### src/rtl/mult_arb_pkg.sv
// Shared encodings for the multiplier arbiter/sequencer (mult_arb_seq).
package mult_arb_pkg;

  typedef enum logic [1:0] {
    IDLE  = 2'd0,
    ISSUE = 2'd1,
    WAIT  = 2'd2,
    RESP  = 2'd3
  } state_t;

  localparam logic REQ_ALU = 1'b0;
  localparam logic REQ_AGU = 1'b1;

endpackage

### src/rtl/mult_arb_pick.sv
// Combinational 2-way requester picker. Round-robin tie-break when
// MULT_ARB_RR_EN is defined, otherwise requester 0 always wins ties.
module mult_arb_pick
  import mult_arb_pkg::*;
(
  input  logic       Req0,
  input  logic       Req1,
`ifdef MULT_ARB_RR_EN
  input  logic       Ptr,
`endif
  output logic [1:0] Grant,
  output logic       GntId
);

  always_comb begin
    // NOTE: every output gets a default before any branch so no latch is inferred.
    GntId = REQ_ALU;
    Grant = 2'b00;
`ifdef MULT_ARB_RR_EN
    if (Req0 && Req1) GntId = Ptr;
    else if (Req1)    GntId = REQ_AGU;
`else
    if (!Req0 && Req1) GntId = REQ_AGU;
`endif
    if (Req0 || Req1) Grant = (GntId == REQ_AGU) ? 2'b10 : 2'b01;
  end

endmodule

### src/rtl/mult_arb_seq.sv
// Arbiter/sequencer in front of the shared shift-add multiplier.
// Define MULT_ARB_RR_EN for round-robin tie-breaking; default is fixed priority.
module mult_arb_seq
  import mult_arb_pkg::*;
#(
  parameter int WIDTH = 16
) (
  input  logic               Clk,
  input  logic               Rst,
  input  logic               Req0,
  input  logic               Req1,
  input  logic [WIDTH-1:0]   A0,
  input  logic [WIDTH-1:0]   B0,
  input  logic [WIDTH-1:0]   A1,
  input  logic [WIDTH-1:0]   B1,
  output logic               Ack0,
  output logic               Ack1,
  output logic               MulSt,
  output logic [WIDTH-1:0]   MulMcand,
  output logic [WIDTH-1:0]   MulMplier,
  input  logic               MulIdle,
  input  logic               MulDone,
  input  logic [2*WIDTH-1:0] MulProduct,
  output logic               RspValid,
  output logic               RspId,
  output logic [2*WIDTH-1:0] RspProduct,
  output logic               Busy
);

  state_t     state;
  logic       owner;
  logic [1:0] grant;
  logic       gnt_id;

`ifdef MULT_ARB_RR_EN
  logic ptr;
`endif

  mult_arb_pick u_pick (
    .Req0  (Req0),
    .Req1  (Req1),
`ifdef MULT_ARB_RR_EN
    .Ptr   (ptr),
`endif
    .Grant (grant),
    .GntId (gnt_id)
  );

  always_ff @(posedge Clk) begin
    // NOTE: sequential state uses non-blocking assignments only; the reset
    // clears every register, since all of them drive outputs or control.
    if (Rst) begin
      state      <= IDLE;
      owner      <= REQ_ALU;
      Ack0       <= 1'b0;
      Ack1       <= 1'b0;
      MulSt      <= 1'b0;
      MulMcand   <= '0;
      MulMplier  <= '0;
      RspValid   <= 1'b0;
      RspId      <= 1'b0;
      RspProduct <= '0;
      Busy       <= 1'b0;
`ifdef MULT_ARB_RR_EN
      ptr        <= REQ_ALU;
`endif
    end else begin
      // Strobes default low so each is a single-cycle pulse.
      Ack0     <= 1'b0;
      Ack1     <= 1'b0;
      MulSt    <= 1'b0;
      RspValid <= 1'b0;
      unique case (state)
        IDLE: begin
          if (MulIdle && (grant != 2'b00)) begin
            Ack0      <= grant[0];
            Ack1      <= grant[1];
            MulMcand  <= (gnt_id == REQ_AGU) ? A1 : A0;
            MulMplier <= (gnt_id == REQ_AGU) ? B1 : B0;
            owner     <= gnt_id;
            MulSt     <= 1'b1;
            Busy      <= 1'b1;
            state     <= ISSUE;
`ifdef MULT_ARB_RR_EN
            ptr       <= ~gnt_id;
`endif
          end
        end
        ISSUE: state <= WAIT;
        WAIT: begin
          if (MulDone) begin
            RspProduct <= MulProduct;
            RspValid   <= 1'b1;
            RspId      <= owner;
            state      <= RESP;
          end
        end
        RESP: begin
          Busy  <= 1'b0;
          state <= IDLE;
        end
      endcase
    end
  end

endmodule
### config.mk
export PLATFORM = asap7
export DESIGN_NAME = mult_arb_seq
export DESIGN_NICKNAME = d
export VERILOG_FILES = /design/src/rtl/mult_arb_pkg.sv /design/src/rtl/mult_arb_pick.sv /design/src/rtl/mult_arb_seq.sv
export SDC_FILE = /design/constraint.sdc
export NUM_CORES = 1
export LEC_CHECK = 0
export BUFFER_PORTS_ARGS = -buffer_cell BUFx2_ASAP7_75t_R
export CORE_MARGIN = 1.5
export CORE_UTILIZATION = 52
export CORNER = BC
export DETAILED_ROUTE_END_ITERATION = 16
export PLACE_DENSITY_LB_ADDON = 0.3
export SLEW_MARGIN = 10
export SYNTH_ARGS = -nofsm -noshare
export SYNTH_HDL_FRONTEND = slang
export SYNTH_SLANG_ARGS = --single-unit
### constraint.sdc
# times in ps, capacitances in fF
create_clock -name Clk -period 420 [get_ports Clk]
set_input_delay 42 -clock Clk [delete_from_list [all_inputs] [get_ports Clk]]
set_output_delay 42 -clock Clk [all_outputs]
set_load 1 [all_outputs]
### asap7_excerpts/config.mk
# Excerpt of asap7/config.mk
# A value set with ?= is a default, which the design's own settings replace.
export DONT_USE_CELLS          = *x1p*_ASAP7* *xp*_ASAP7*
export DONT_USE_CELLS          += SDF* ICG*
export MIN_ROUTING_LAYER       ?= M2
export MIN_CLK_ROUTING_LAYER   ?= M4
export MAX_ROUTING_LAYER       ?= M7
### asap7_excerpts/tech.lef
# Excerpt of asap7/lef/asap7_tech_1x_201209.lef
LAYER M2
  TYPE ROUTING ;
  DIRECTION HORIZONTAL ;
  WIDTH 0.018 ;
  PITCH 0.045 0.036 ;
END M2
LAYER M3
  TYPE ROUTING ;
  DIRECTION VERTICAL ;
  PITCH 0.036 ;
  WIDTH 0.018 ;
END M3
LAYER M4
  TYPE ROUTING ;
  DIRECTION HORIZONTAL ;
  PITCH 0.048 ;
  WIDTH 0.024 ;
END M4
LAYER M5
  TYPE ROUTING ;
  DIRECTION VERTICAL ;
  PITCH 0.048 ;
  WIDTH 0.024 ;
END M5
LAYER M6
  TYPE ROUTING ;
  DIRECTION HORIZONTAL ;
  PITCH 0.064 ;
  WIDTH 0.032 ;
END M6
LAYER M7
  TYPE ROUTING ;
  DIRECTION VERTICAL ;
  PITCH 0.064 ;
  WIDTH 0.032 ;
  TYPE ROUTING ;
  DIRECTION VERTICAL ;
END M7
# Excerpt of asap7/lef/asap7sc7p5t_28_R_1x_220121a.lef
SITE asap7sc7p5t
  CLASS CORE ;
  SIZE 0.054 BY 0.270 ;
END asap7sc7p5t
### asap7_excerpts/setRC.tcl
# Excerpt of asap7/setRC.tcl
# Resistance in kohm and capacitance in fF, per um of wire. Final timing uses extracted values instead.
set_layer_rc -layer M2 -resistance 4.62311E-02 -capacitance 1.84542E-01
set_layer_rc -layer M3 -resistance 3.63251E-02 -capacitance 1.53955E-01
set_layer_rc -layer M4 -resistance 2.03083E-02 -capacitance 1.89434E-01
set_layer_rc -layer M5 -resistance 1.93005E-02 -capacitance 1.71593E-01
set_layer_rc -layer M6 -resistance 1.18619E-02 -capacitance 1.76146E-01
set_layer_rc -layer M7 -resistance 1.25311E-02 -capacitance 1.47030E-01
set_wire_rc -signal -resistance 3.23151E-02 -capacitance 1.73323E-01
set_wire_rc -clock -resistance 5.13971E-02 -capacitance 1.44549E-01
### asap7_excerpts/cells.lib
/* An excerpt, not the whole library; the values are those that the flow read. It holds, for a
   selection of cell families, the type with the most total area after synthesis of run 1. Some
   cells of the worst setup path after synthesis of run 1 are included. Some of that path's arcs
   have their delay table, with only the index points near the path's slews and loads. Units and
   nominal conditions, the same in each file, are given once. Everything else is left out. */
/* asap7/lib/NLDM/asap7sc7p5t_AO_RVT_FF_nldm_211120.lib.gz */
library (asap7sc7p5t_AO_RVT_FF_nldm_211120) {
  delay_model : table_lookup;
  capacitive_load_unit (1,ff);
  leakage_power_unit : "1pW";
  time_unit : "1ps";
  voltage_unit : "1V";
  input_threshold_pct_fall : 50;
  input_threshold_pct_rise : 50;
  nom_temperature : 0;
  nom_voltage : 0.77;
  output_threshold_pct_fall : 50;
  output_threshold_pct_rise : 50;
  slew_lower_threshold_pct_fall : 10;
  slew_lower_threshold_pct_rise : 10;
  slew_upper_threshold_pct_fall : 90;
  slew_upper_threshold_pct_rise : 90;
  operating_conditions (PVT_0P77V_0C) {
    process : 1;
    temperature : 0;
    voltage : 0.77;
  }
  cell (AO22x2_ASAP7_75t_R) {
    area : 0.1458;
    leakage_power () {
      value : 123.291;
    }
    pin (Y) {
      direction : output;
      function : "(A1 * A2) + (B1 * B2)";
      max_capacitance : 92.16;
    }
    pin (A1) {
      direction : input;
      capacitance : 0.572704;
    }
    pin (A2) {
      direction : input;
      capacitance : 0.622443;
    }
    pin (B1) {
      direction : input;
      capacitance : 0.609381;
    }
    pin (B2) {
      direction : input;
      capacitance : 0.648766;
    }
  }
}
/* asap7/lib/NLDM/asap7sc7p5t_INVBUF_RVT_FF_nldm_220122.lib.gz */
library (asap7sc7p5t_INVBUF_RVT_FF_nldm_211120) {
  lu_table_template (delay_template_7x7_x1) {
    variable_1 : input_net_transition;
    variable_2 : total_output_net_capacitance;
  }
  cell (BUFx12f_ASAP7_75t_R) {
    area : 0.26244;
    pin (Y) {
      direction : output;
      function : "A";
      max_capacitance : 368.64;
      timing () {
        related_pin : "A";
        timing_sense : positive_unate;
        timing_type : combinational;
        cell_rise (delay_template_7x7_x1) {
          index_1 ("5, 10, 20");
          index_2 ("5.76, 11.52");
          values ( \
            "11.7695, 13.6289", \
            "13.2901, 15.1454", \
            "15.7783, 17.655" \
          );
        }
      }
    }
    pin (A) {
      direction : input;
      capacitance : 2.60175;
    }
  }
  cell (BUFx6f_ASAP7_75t_R) {
    area : 0.1458;
    pin (Y) {
      direction : output;
      function : "A";
      max_capacitance : 184.32;
      timing () {
        related_pin : "A";
        timing_sense : positive_unate;
        timing_type : combinational;
        cell_rise (delay_template_7x7_x1) {
          index_1 ("5, 10, 20");
          index_2 ("5.76, 11.52");
          values ( \
            "12.8783, 15.8158", \
            "14.4453, 17.3573", \
            "17.0001, 19.9247" \
          );
        }
      }
    }
    pin (A) {
      direction : input;
      capacitance : 1.33316;
    }
  }
}
/* asap7/lib/NLDM/asap7sc7p5t_OA_RVT_FF_nldm_211120.lib.gz */
library (asap7sc7p5t_OA_RVT_FF_nldm_211120) {
  lu_table_template (delay_template_7x7_x1) {
    variable_1 : input_net_transition;
    variable_2 : total_output_net_capacitance;
  }
  cell (OA211x2_ASAP7_75t_R) {
    area : 0.11664;
    leakage_power () {
      value : 109.87;
    }
    pin (Y) {
      direction : output;
      function : "(A1 * B * C) + (A2 * B * C)";
      max_capacitance : 92.16;
    }
    pin (A1) {
      direction : input;
      capacitance : 0.541166;
    }
    pin (A2) {
      direction : input;
      capacitance : 0.570419;
    }
    pin (B) {
      direction : input;
      capacitance : 0.437017;
    }
    pin (C) {
      direction : input;
      capacitance : 0.447261;
    }
  }
  cell (OA21x2_ASAP7_75t_R) {
    area : 0.10206;
    pin (Y) {
      direction : output;
      function : "(A1 * B) + (A2 * B)";
      max_capacitance : 92.16;
      timing () {
        related_pin : "A2";
        timing_sense : positive_unate;
        timing_type : combinational;
        cell_rise (delay_template_7x7_x1) {
          index_1 ("5, 10");
          index_2 ("1.44, 2.88");
          values ( \
            "15.2143, 17.7537", \
            "16.5926, 19.1316" \
          );
        }
      }
    }
    pin (A1) {
      direction : input;
      capacitance : 0.618357;
    }
    pin (A2) {
      direction : input;
      capacitance : 0.64849;
    }
    pin (B) {
      direction : input;
      capacitance : 0.636321;
    }
  }
}
/* asap7/lib/NLDM/asap7sc7p5t_SIMPLE_RVT_FF_nldm_211120.lib.gz */
library (asap7sc7p5t_SIMPLE_RVT_FF_nldm_250407) {
  lu_table_template (delay_template_7x7) {
    variable_1 : input_net_transition;
    variable_2 : total_output_net_capacitance;
  }
  cell (AND2x4_ASAP7_75t_R) {
    area : 0.1458;
    pin (Y) {
      direction : output;
      function : "(A * B)";
      max_capacitance : 184.32;
      timing () {
        related_pin : "B";
        timing_sense : positive_unate;
        timing_type : combinational;
        cell_rise (delay_template_7x7) {
          index_1 ("5, 10, 20");
          index_2 ("2.88, 5.76, 11.52");
          values ( \
            "14.0492, 16.5452, 20.8609", \
            "15.5063, 17.9984, 22.314", \
            "18.0845, 20.5913, 24.9055" \
          );
        }
      }
    }
    pin (A) {
      direction : input;
      capacitance : 1.12829;
    }
    pin (B) {
      direction : input;
      capacitance : 1.0873;
    }
  }
  cell (AND3x2_ASAP7_75t_R) {
    area : 0.10206;
    pin (Y) {
      direction : output;
      function : "(A * B * C)";
      max_capacitance : 92.16;
      timing () {
        related_pin : "C";
        timing_sense : positive_unate;
        timing_type : combinational;
        cell_rise (delay_template_7x7) {
          index_1 ("5, 10, 20");
          index_2 ("1.44, 2.88");
          values ( \
            "20.8595, 23.7911", \
            "21.5565, 24.4839", \
            "22.8341, 25.763" \
          );
        }
      }
    }
    pin (A) {
      direction : input;
      capacitance : 0.654126;
    }
    pin (B) {
      direction : input;
      capacitance : 0.612335;
    }
    pin (C) {
      direction : input;
      capacitance : 0.645518;
    }
  }
  cell (AND3x4_ASAP7_75t_R) {
    area : 0.20412;
    pin (Y) {
      direction : output;
      function : "(A * B * C)";
      max_capacitance : 184.32;
      timing () {
        related_pin : "C";
        timing_sense : positive_unate;
        timing_type : combinational;
        cell_rise (delay_template_7x7) {
          index_1 ("5, 10");
          index_2 ("2.88, 5.76");
          values ( \
            "20.7938, 23.747", \
            "21.6579, 24.6117" \
          );
        }
      }
    }
    pin (A) {
      direction : input;
      capacitance : 1.08526;
    }
    pin (B) {
      direction : input;
      capacitance : 1.04071;
    }
    pin (C) {
      direction : input;
      capacitance : 1.07619;
    }
  }
}
/* asap7/lib/NLDM/asap7sc7p5t_SEQ_RVT_FF_nldm_220123.lib */
library (asap7sc7p5t_SEQ_RVT_FF_nldm_220123) {
  cell (DFFHQNx1_ASAP7_75t_R) {
    area : 0.2916;
    leakage_power () {
      value : 150.698;
    }
    pin (QN) {
      direction : output;
      function : "IQN";
      max_capacitance : 46.08;
    }
    pin (CLK) {
      direction : input;
      capacitance : 0.52201;
    }
    pin (D) {
      direction : input;
      capacitance : 0.62135;
    }
    ff (IQN,IQNN) {
      clocked_on : "CLK";
      next_state : "!D";
    }
  }
}
# Use of the excerpt's cells after synthesis of run 1
# cell_type n area_um2
set synth_cell_usage {}
lappend synth_cell_usage {DFFHQNx1 73 21.287}
lappend synth_cell_usage {OA211x2 34 3.966}
lappend synth_cell_usage {AO22x2 27 3.937}
lappend synth_cell_usage {BUFx6f 3 0.437}
lappend synth_cell_usage {BUFx12f 1 0.262}
lappend synth_cell_usage {AND3x4 1 0.204}
lappend synth_cell_usage {AND2x4 1 0.146}
lappend synth_cell_usage {AND3x2 1 0.102}
lappend synth_cell_usage {OA21x2 1 0.102}
lappend synth_cell_usage {{other types (14)} 210 15.163}
lappend synth_cell_usage {total 352 45.606}

# Slew, load and delay along the worst setup path after synthesis of run 1
# Ideal clock, no wire load.
dict set report synth_launch {
  path_kind {input -> register}
  port_arrival_ps 42.0
}
# cell_type pins edges input_transition_ps fanout output_load_fF arc_delay_ps
set synth_arcs {}
lappend synth_arcs {BUFx6f {A -> Y} {rise -> rise} 0.0 9 6.04 11.5}
lappend synth_arcs {OA21x2 {A2 -> Y} {rise -> rise} 9.4 1 1.08 15.8}
lappend synth_arcs {AND3x4 {C -> Y} {rise -> rise} 7.7 4 4.59 23.0}
lappend synth_arcs {AND2x4 {B -> Y} {rise -> rise} 13.4 9 8.12 20.6}
lappend synth_arcs {BUFx12f {A -> Y} {rise -> rise} 16.0 10 6.29 15.0}
lappend synth_arcs {AND3x2 {C -> Y} {rise -> rise} 7.6 1 0.62 19.6}
dict set report synth_capture {
  t_arrival_ps 147.4
  t_required_ps 404.8
  path_slack_ps 257.4
}

==> qor.yml, run 1 <==
synth:
  syn-num-nets: 454
  ys_ff_latch: 73
  syn_inst: 352
  avgSynthCellArea_sq_um: 0.130
  synth_ff_type: "DFFHQNx1"
  synthTopCellsByArea: "DFFHQNx1 47%, OA211x2 8.7%, AO22x2 8.6%, INVx1 7.2%, NAND2x1 6.5%"
  yosys_warnings: 1
  synthArstFlopShare_pct: 0
  syn_area_sq_um: 45.6
  seq_area_frac_synth_pct: 46.7
  ys_types: 23
  synth_most_common_cell: "INVx1"
  synth_common_cells: "75 x INVx1, 73 x DFFHQNx1, 34 x NAND2x1, 34 x OA211x2"
  yosys.area.top_type: "DFFHQNx1"
  yosysTopAreaCellShare_pct: 46.7
route:
  wl_m4_um: 182
  wirelength_um: 1110
  dr.pass1.iters: 4
  routedWlPerCell_um: 1.91
  vias: 3587
  avgViaCountPerCell: 6.17
  detail-route-antenna-nets: 0
  drc: 0
  wl_m3_um: 443
  drt_iter0_drc: 121
  m2_length_um: 381
timing:
  relSlewSlack_pct: 31.3
  fmaxAchievable_mhz: 4310
  rsz0062_at_grt: "no"
  min_period_ps: 232
  min_period_over_period_pct: 55.3
  fin_worst_skew_ps: 3.11
  final_hold_viol_count: 0
  setup-tns-final_ps: 0
  worst_slew_pin_slew_ps: 220
  slew_violations: 0
  finalSetupViolations: 0
power_and_ir_drop:
  ir_drop_mv: 3.32
  share_comb_of_total_power_pct: 18.4
  p_int_mw: 0.522
  p_clk_share_pct: 37.2
  seqPwrFrac_pct: 44.4
  p_per_area_nw_per_um2: 11300
  leakage_nw: 36.7
  p_sw_share_pct: 23.2
  power.switching_mw: 0.157
grt:
  grt_pass1_vias: 3572
  overflow: 0
  grt_max_degree: 68
  grt_usage_pct: 8.74
  grt_pass1_wl_um: 1710
floorplanning:
  coreArea_sq_um: 85.8
  fp.dieW_um: 12.4
  start_util_pct: 53.2
  row_count: 34
  dieArea_sq_um: 153
  ios: 172
  die-height_um: 12.4
setup_path:
  r2r_setup_slack_ps: 188
  startpoint_type: "register"
  reg2regPathDepth: 4
  critPathMaxFanout: 67
  crit_family: "simple AND/OR/NAND/NOR gates"
  cp.arrival_ps: 269
  critPathKind: "reg -> reg"
  critical_path.startpoint: "state[0]"
  end_kind: "register"
  required_ps: 457
  slowest_delay_ps: 88
  slowest_stage: "OR3x2"
  rr_startpoint: "state[0]"
  cp_cell_sequence: "INVx1 > OR3x2 > NAND2x1 > OA211x2"
  r2r_end: "RspProduct[28]"
  path_buf_inv: 1
status:
  status: "complete, no violations"
cts:
  path_clk_slew_ps: 27
  insertion_delay_ps: 46
  clock_path_buffers: 2
  holdBufCountCts: 0
  cts.root.buffer_cell: "BUFx2"
  cts_resized: 0
  cts_inserted_buffers: 9
  h-tree-depth: 3
  clkSinkCount: 73
  cts_setup_buffers: 0
  cts_tree: "done"
place:
  dpl.hpwl_um: 855
  gp_congestion: 0.559
  dpl.cell_count: 565
  postPlaceCellArea_sq_um: 57.8
  port_buffers: 171
layout:
  syn2layout_area_growth_pct: 32.2
  design_area_sq_um: 60.3
  final_nets: 610
  num_antenna_cells: 0
  instances_no_fill: 581
  final_core_util_pct: 70.3
  drive_above_1_share_pct: 50.3
hold_path:
  min_to: "Ack0"
  worstHoldStart: "Req0"
  hp-class: "in -> reg"
  hold_depth: 2
run:
  cap_violations: 0
flip-flops by register name, indices dropped and copies added (netlist names):
signal / cells
RspProduct: 32
MulMcand: 16
MulMplier: 16
state: 2
Ack0: 1
Ack1: 1
Busy: 1
MulSt: 1
RspId: 1
RspValid: 1
owner: 1
power groups by stage:
stage	logic [mW]	registers, mW	clock network [mW]
2_1_floorplan	0.0810	0.312	0
3_3_place_gp	0.124	0.312	0
3_5_place_dp	0.125	0.312	0
4_1_cts	0.126	0.302	0.254
5_1_grt	0.132	0.303	0.262
6_report	0.125	0.302	0.252
layout by cell type, fill, tap and decap left out, drive strengths merged:
master | Yosys | final
DFFHQN | 73 | 73
XOR2 | 1 | 1
NAND2 | 34 | 34
AND3 | 35 | 35
OR3 | 1 | 1
OA211 | 34 | 34
BUF | 27 | 188
AO22 | 32 | 32
OR2 | 1 | 1
OA21 | 1 | 1
NOR2 | 2 | 2
AND2 | 2 | 2
INV | 75 | 75
AO32 | 1 | 1
AO21 | 33 | 33
stage by stage:
stage	power [mW]	setup WS [ps]	hold slack (ps)
2_1_floorplan	0.393	257	39.3
3_3_place_gp	0.436	177	42.9
3_5_place_dp	0.437	175	43.4
4_1_cts	0.681	198	5.76
5_1_grt	0.696	180	3.30
6_report	0.679	188	5.88
worst max path at each step:
stage                           endpoint  slack, ps  cells past startpoint
after floorplan                     Ack1        257                      6
after global placement      MulMcand[14]        177                      4
after detailed placement    MulMcand[14]        175                      4
after CTS                 RspProduct[28]        198                      4
after global routing      RspProduct[28]        180                      4
final                     RspProduct[28]        188                      4
routing by layer:
layer | vias to the layer above | share of wire [%] | GRT usage (%)
M6 | 0 | 0 | 0
M3 | 271 | 40 | 14.6
M7 | - | 0 | 0
M1 | 1474 | - | -
M2 | 1746 | 34 | 17.9
M4 | 96 | 16 | 6.26
M5 | 0 | 9.2 | 4.93
logic make-up after synthesis:
family | share of synthesized area [%]
xor gates and xnor gates | 0.352
buffers and inverters | 12.5
AOI/OAI and AO/OA | 25.6
DFF | 46.7
and+or+nand+nor | 14.9
final cells by class:
| type | instances | area [sq um] |
|---|---|---|
| multi-input combinational | 177 | 18.6 |
| clock buffer | 16 | 2.54 |
| fill | 476 | 25.5 |
| timing repair buffer | 172 | 12.6 |
| tap | 68 | 1.98 |
| inverter | 75 | 3.28 |
| sequential | 73 | 21.3 |
Note: power is estimated with default switching activity, not from simulation.
==> inputs of run 2 (changes only) <==
Settings changed: CORE_UTILIZATION 52 to 43.
Clock period 420 ps to 210 ps, I/O delays scaled along.
==> qor.yml, run 2 (synthesis gave the netlist of run 1 again) <==
setup_path:
  crit_family: "flip-flops"
  required_ps: 248  # -208 ps
  critPathKind: "reg -> reg"
  startpoint_type: "register"
  cp.depth: 5  # +1
  slowest_delay_ps: 51  # -37 ps
  end_kind: "register"
  slowest_stage: "DFFHQNx1"
  cp_cell_sequence: "INVx1 > OR3x2 > BUFx3 > NAND2x1 > OA211x2"
  cp.arrival_ps: 209  # -60 ps
  reg2regPathDepth: 5  # +1
  critPathMaxFanout: 24  # -64%
  path_buf_inv: 2  # +1
power_and_ir_drop:
  leakage_nw: 39.7  # +8.1%
  ir_drop_mv: 7.53  # +130%
  p_per_area_nw_per_um2: 19400  # +72%
cts:
  cts_resized: 0  # unchanged
  insertion_delay_ps: 46  # about the same
  cts_setup_buffers: 0  # unchanged
  clkSinkCount: 73  # unchanged
  cts_inserted_buffers: 9  # unchanged
  h-tree-depth: 3  # unchanged
  cts_tree: "done"
  clock_path_buffers: 2  # unchanged
  cts.root.buffer_cell: "BUFx2"
  path_clk_slew_ps: 25  # -2 ps
  holdBufCountCts: 69  # +69
layout:
  fillCellCount: 553  # +16%
  largest_reg_flops: 32  # unchanged
  syn2layout_area_growth_pct: 43.3
  num_antenna_cells: 0  # unchanged
  multi_input_area_sq_um: 18.6  # unchanged
  mostFrequentLayoutCells: "250 x BUFx2, 75 x INVx1, 73 x DFFHQNx1"
  reg_top3: "RspProduct (32), MulMcand (16), MulMplier (16)"
  design_area_sq_um: 65.4  # +8.4%
  final_nets: 685  # +12%
  final_common_cell: "BUFx2"
  drive_above_1_share_pct: 56.6  # +6.3 points
  regArea_sq_um: 21.3  # unchanged
  top_register: "RspProduct"
  final_core_util_pct: 63.8  # -6.5 points
timing:
  worst_slew_pin_slew_ps: 82.2  # -138 ps
  min_period_ps: 170  # -62.0 ps
  final_hold_viol_count: 0  # unchanged
  finalSetupViolations: 0  # unchanged
  fmaxAchievable_mhz: 5870  # +36%
  rsz0062_at_grt: "no"
  min_period_over_period_pct: 81.1  # +26 points
  setup-tns-final_ps: 0  # unchanged
  relSlewSlack_pct: 74.3  # +43 points
  fin_worst_skew_ps: 3.40  # +0.287 ps
  slew_violations: 0  # unchanged
floorplanning:
  die-height_um: 13.3  # +7.5%
  row_count: 37  # +8.8%
  fp.dieW_um: 13.3  # +7.5%
  coreArea_sq_um: 102  # +20%
  dieArea_sq_um: 177  # +16%
  ios: 172  # unchanged
  start_util_pct: 44.5  # -8.7 points
grt:
  grt_max_degree: 41  # -40%
  overflow: 0  # unchanged
  grt_pass1_vias: 3935  # +10%
  grt_usage_pct: 8.03  # -0.71 points
  grt_pass1_wl_um: 1860  # +9.0%
route:
  vias: 3988  # +11%
  dr.pass1.iters: 4  # unchanged
  drt_iter0_drc: 56  # -54%
  drc: 0  # unchanged
  avgViaCountPerCell: 6.03  # -2.3%
  wirelength_um: 1190  # +7.4%
  routedWlPerCell_um: 1.80  # -5.6%
  detail-route-antenna-nets: 0  # unchanged
status:
  status: "complete, no violations"
place:
  gp_congestion: 0.534  # -4.6%
  dpl.hpwl_um: 874  # +2.2%
  port_buffers: 171  # unchanged
  postPlaceCellArea_sq_um: 58.5  # +1.3%
run:
  cap_violations: 0  # unchanged
hold_path:
  hold_depth: 4  # +2
  hp-class: "in -> reg"
[run 2: cell type report]
type                            count  area share, %
Tap cell                           74           3.30
Inverter                           75           5.02
Multi-Input combinational cell    177           28.5
Clock inverter                      3          0.335
Clock buffer                       12           2.45
Timing Repair Buffer              247           27.8
Sequential cell                    73           32.6
[run 2: power by group]
group	internal [mW]	switching (mW)	total, mW
Sequential	0.584	0.0197	0.604
Clock	0.197	0.187	0.384
Combinational	0.161	0.116	0.277
[run 2: path summary, 6_finish.rpt]
kind,from,to,slack (ps)
setup reg to reg,state[0],RspProduct[23],40
hold / removal,MulDone,RspValid,3
setup / recovery,state[0],RspProduct[23],40
hold reg to reg,MulMcand[14],MulMcand[14],44
[run 2: metrics by stage]
| stage | power, mW | std cells | hold WS [ps] | worst slack [ps] |
|---|---|---|---|---|
| 2_1_floorplan | 0.785 | 352 | 18.3 | 52.8 |
| 4_1_cts | 1.27 | 661 | 1.58 | 42.3 |
| 5_1_grt | 1.30 | 661 | 0.555 | 34.4 |
| 3_3_place_gp | 0.871 | 577 | 36.0 | 34.4 |
| 3_5_place_dp | 0.873 | 577 | 36.0 | 33.0 |
| 6_report | 1.27 | 661 | 3.46 | 39.8 |
[run 2: metal layers]
layer,up-vias,global-route usage [%],wire length [um]
M1,1623,-,-
M7,-,0,0
M4,87,6.12,191
M6,0,0,0
M3,307,14.3,498
M2,1971,15.9,423
M5,0,3.65,78
[run 2: tightest hold or removal path, delay by kind of cell]
family | cells | cell delay, ps
simple gates | 2 | 25
buf+inv | 2 | 15
==> inputs of run 3 (changes only) <==
Settings changed: CORE_UTILIZATION 43 to 48.
Clock period 210 ps to 167 ps, I/O delays scaled along.
==> qor.yml, run 3 (synthesis gave the netlist of run 1 again) <==
setup_path:
  critPathMaxFanout: 25  # +4.2%
  r2r_end: "RspProduct[28]"
  required_ps: 205  # -44 ps
  startpoint_type: "register"
  end_kind: "register"
  r2r_setup_slack_ps: 10  # -30 ps
  slowest_delay_ps: 50  # about the same
  crit_family: "flip-flops"
  cp.arrival_ps: 194  # -14 ps
  rr_startpoint: "state[0]"
  path_buf_inv: 2  # unchanged
  reg2regPathDepth: 5  # unchanged
  critPathKind: "reg -> reg"
  cp_cell_sequence: "INVx1 > OR3x2 > BUFx6f > NAND2x1 > OA211x2"
  slowest_stage: "DFFHQNx1"
cts:
  cts_tree: "done"
  cts_setup_buffers: 0  # unchanged
  h-tree-depth: 3  # unchanged
  path_clk_slew_ps: 27  # +2 ps
  insertion_delay_ps: 45  # about the same
  cts_resized: 0  # unchanged
  cts.root.buffer_cell: "BUFx2"
  clock_path_buffers: 2  # unchanged
  clkSinkCount: 73  # unchanged
  cts_inserted_buffers: 9  # unchanged
route:
  dr.pass1.iters: 2  # -2
  drc: 0  # unchanged
  routedWlPerCell_um: 1.81  # +0.44%
  detail-route-antenna-nets: 0  # unchanged
  avgViaCountPerCell: 5.96  # -1.1%
  drt_iter0_drc: 111  # +98%
  vias: 4139  # +3.8%
  wirelength_um: 1260  # +5.5%
timing:
  slew_violations: 0  # unchanged
  min_period_over_period_pct: 93.9  # +13 points
  min_period_ps: 157  # -13.4 ps
  rsz0062_at_grt: "no"
  setup_ws_ps: 10.2  # -29.6 ps
  setup-tns-final_ps: 0  # unchanged
  final_hold_viol_count: 0  # unchanged
  finalSetupViolations: 0  # unchanged
  fin_worst_skew_ps: 3.55  # +0.156 ps
  hold_slack_ps: 1.81  # -1.65 ps
  relSlewSlack_pct: 81.4  # +7.1 points
  fmaxAchievable_mhz: 6380  # +8.5%
  worst_slew_pin_slew_ps: 59.5  # -22.7 ps
hold_path:
  hold_depth: 4  # unchanged
  min_to: "MulMcand[0]"
  worstHoldStart: "A1[0]"
  hp-class: "in -> reg"
power_and_ir_drop:
  p_int_mw: 1.15  # +22%
  power.switching_mw: 0.401  # +24%
  seqPwrFrac_pct: 49.1  # +1.4 points
  finalPower_mw: 1.55  # +22%
  p_clk_share_pct: 26.8  # -3.6 points
  ir_drop_mv: 7.27  # -3.5%
  p_sw_share_pct: 25.9  # +0.35 points
  p_per_area_nw_per_um2: 22800  # +18%
  share_comb_of_total_power_pct: 24.0  # +2.1 points
  leakage_nw: 41.3  # +4.1%
layout:
  fillCellCount: 469  # -15%
  multi_input_area_sq_um: 18.6  # unchanged
  num_antenna_cells: 0  # unchanged
  instances_no_fill: 694  # +5.0%
  reg_top3: "RspProduct (32), MulMcand (16), MulMplier (16)"
  drive_above_1_share_pct: 59.1  # +2.6 points
  final_nets: 721  # +5.3%
  regArea_sq_um: 21.3  # unchanged
  syn2layout_area_growth_pct: 48.7
  top_register: "RspProduct"
  final_common_cell: "BUFx2"
  largest_reg_flops: 32  # unchanged
  mostFrequentLayoutCells: "284 x BUFx2, 75 x INVx1, 73 x DFFHQNx1"
floorplanning:
  row_count: 35  # -5.4%
  dieArea_sq_um: 162  # -8.1%
  ios: 172  # unchanged
  start_util_pct: 49.7  # +5.2 points
  fp.dieW_um: 12.7  # -4.1%
  coreArea_sq_um: 91.9  # -10%
  die-height_um: 12.7  # -4.1%
place:
  port_buffers: 171  # unchanged
  dpl.hpwl_um: 872  # -0.18%
  dpl.cell_count: 577  # unchanged
  gp_congestion: 0.534  # +0.13%
  pre_cts_ws_ps: 12.3  # -20.7 ps
grt:
  grt_pass1_wl_um: 1880  # +1.1%
  grt_usage_pct: 8.78  # +0.75 points
  grt_max_degree: 37  # -9.8%
  grt_pass1_vias: 4067  # +3.4%
  overflow: 0  # unchanged
status:
  status: "complete, no violations"
run:
  cap_violations: 0  # unchanged
run 3: tightest hold or removal path, delay by kind of cell:
| family | cells | cell delay (ps) |
|---|---|---|
| compound gates | 2 | 25 |
| buf+inv | 1 | 10 |
| simple gates | 1 | 10 |
run 3: per-stage QoR:
| step | cell area (sq um) | util [%] |
|---|---|---|
| floorplan | 45.6 | - |
| global placement | 58.9 | 64.1 |
| detailed placement | 58.9 | 64.1 |
| CTS | 66.4 | 72.2 |
| global route | 67.8 | 73.8 |
| finish | 67.8 | 73.8 |
run 3: layout make-up:
class,count,share of cell area [%]
repair buffers,283,31.0
clock buffers,15,2.15
flip-flops and latches,73,31.4
multi-input cells,177,27.5
clock inverters,1,0.108
well taps,70,3.01
inverters,75,4.84
run 3: power groups by stage:
stage,clock [mW],combinational (mW),sequential [mW]
floorplan,0,0.204,0.783
detailed placement,0,0.317,0.786
finish,0.415,0.372,0.760
global placement,0,0.314,0.786
CTS,0.418,0.360,0.759
global route,0.441,0.390,0.763
run 3: worst max-delay path by stage:
| stage | slack, ps | depth (start not counted) | from | to |
|---|---|---|---|---|
| detailed placement | 12 | 5 | state[0] | RspProduct[13] |
| CTS | 13 | 5 | state[0] | RspProduct[3] |
| global placement | 14 | 5 | state[0] | RspProduct[12] |
| floorplan | 10 | 5 | state[0] | RspProduct[10] |
| global route | 9 | 5 | state[0] | RspProduct[5] |
| finish | 10 | 5 | state[0] | RspProduct[28] |
run 3: metal layers:
layer | vias to the layer above | global-route usage [%] | wire length, um
M1 | 1696 | - | -
M2 | 2046 | 16.8 | 424
M3 | 291 | 16.6 | 574
M4 | 106 | 4.93 | 153
M5 | 0 | 5.15 | 105
M6 | 0 | 0 | 0
M7 | - | 0 | 0
run 3: repair_timing:
item	CTS	global route
hold buffers	81	20
hold endpoints to repair	67	20
endpoints found under the setup margin	0	0
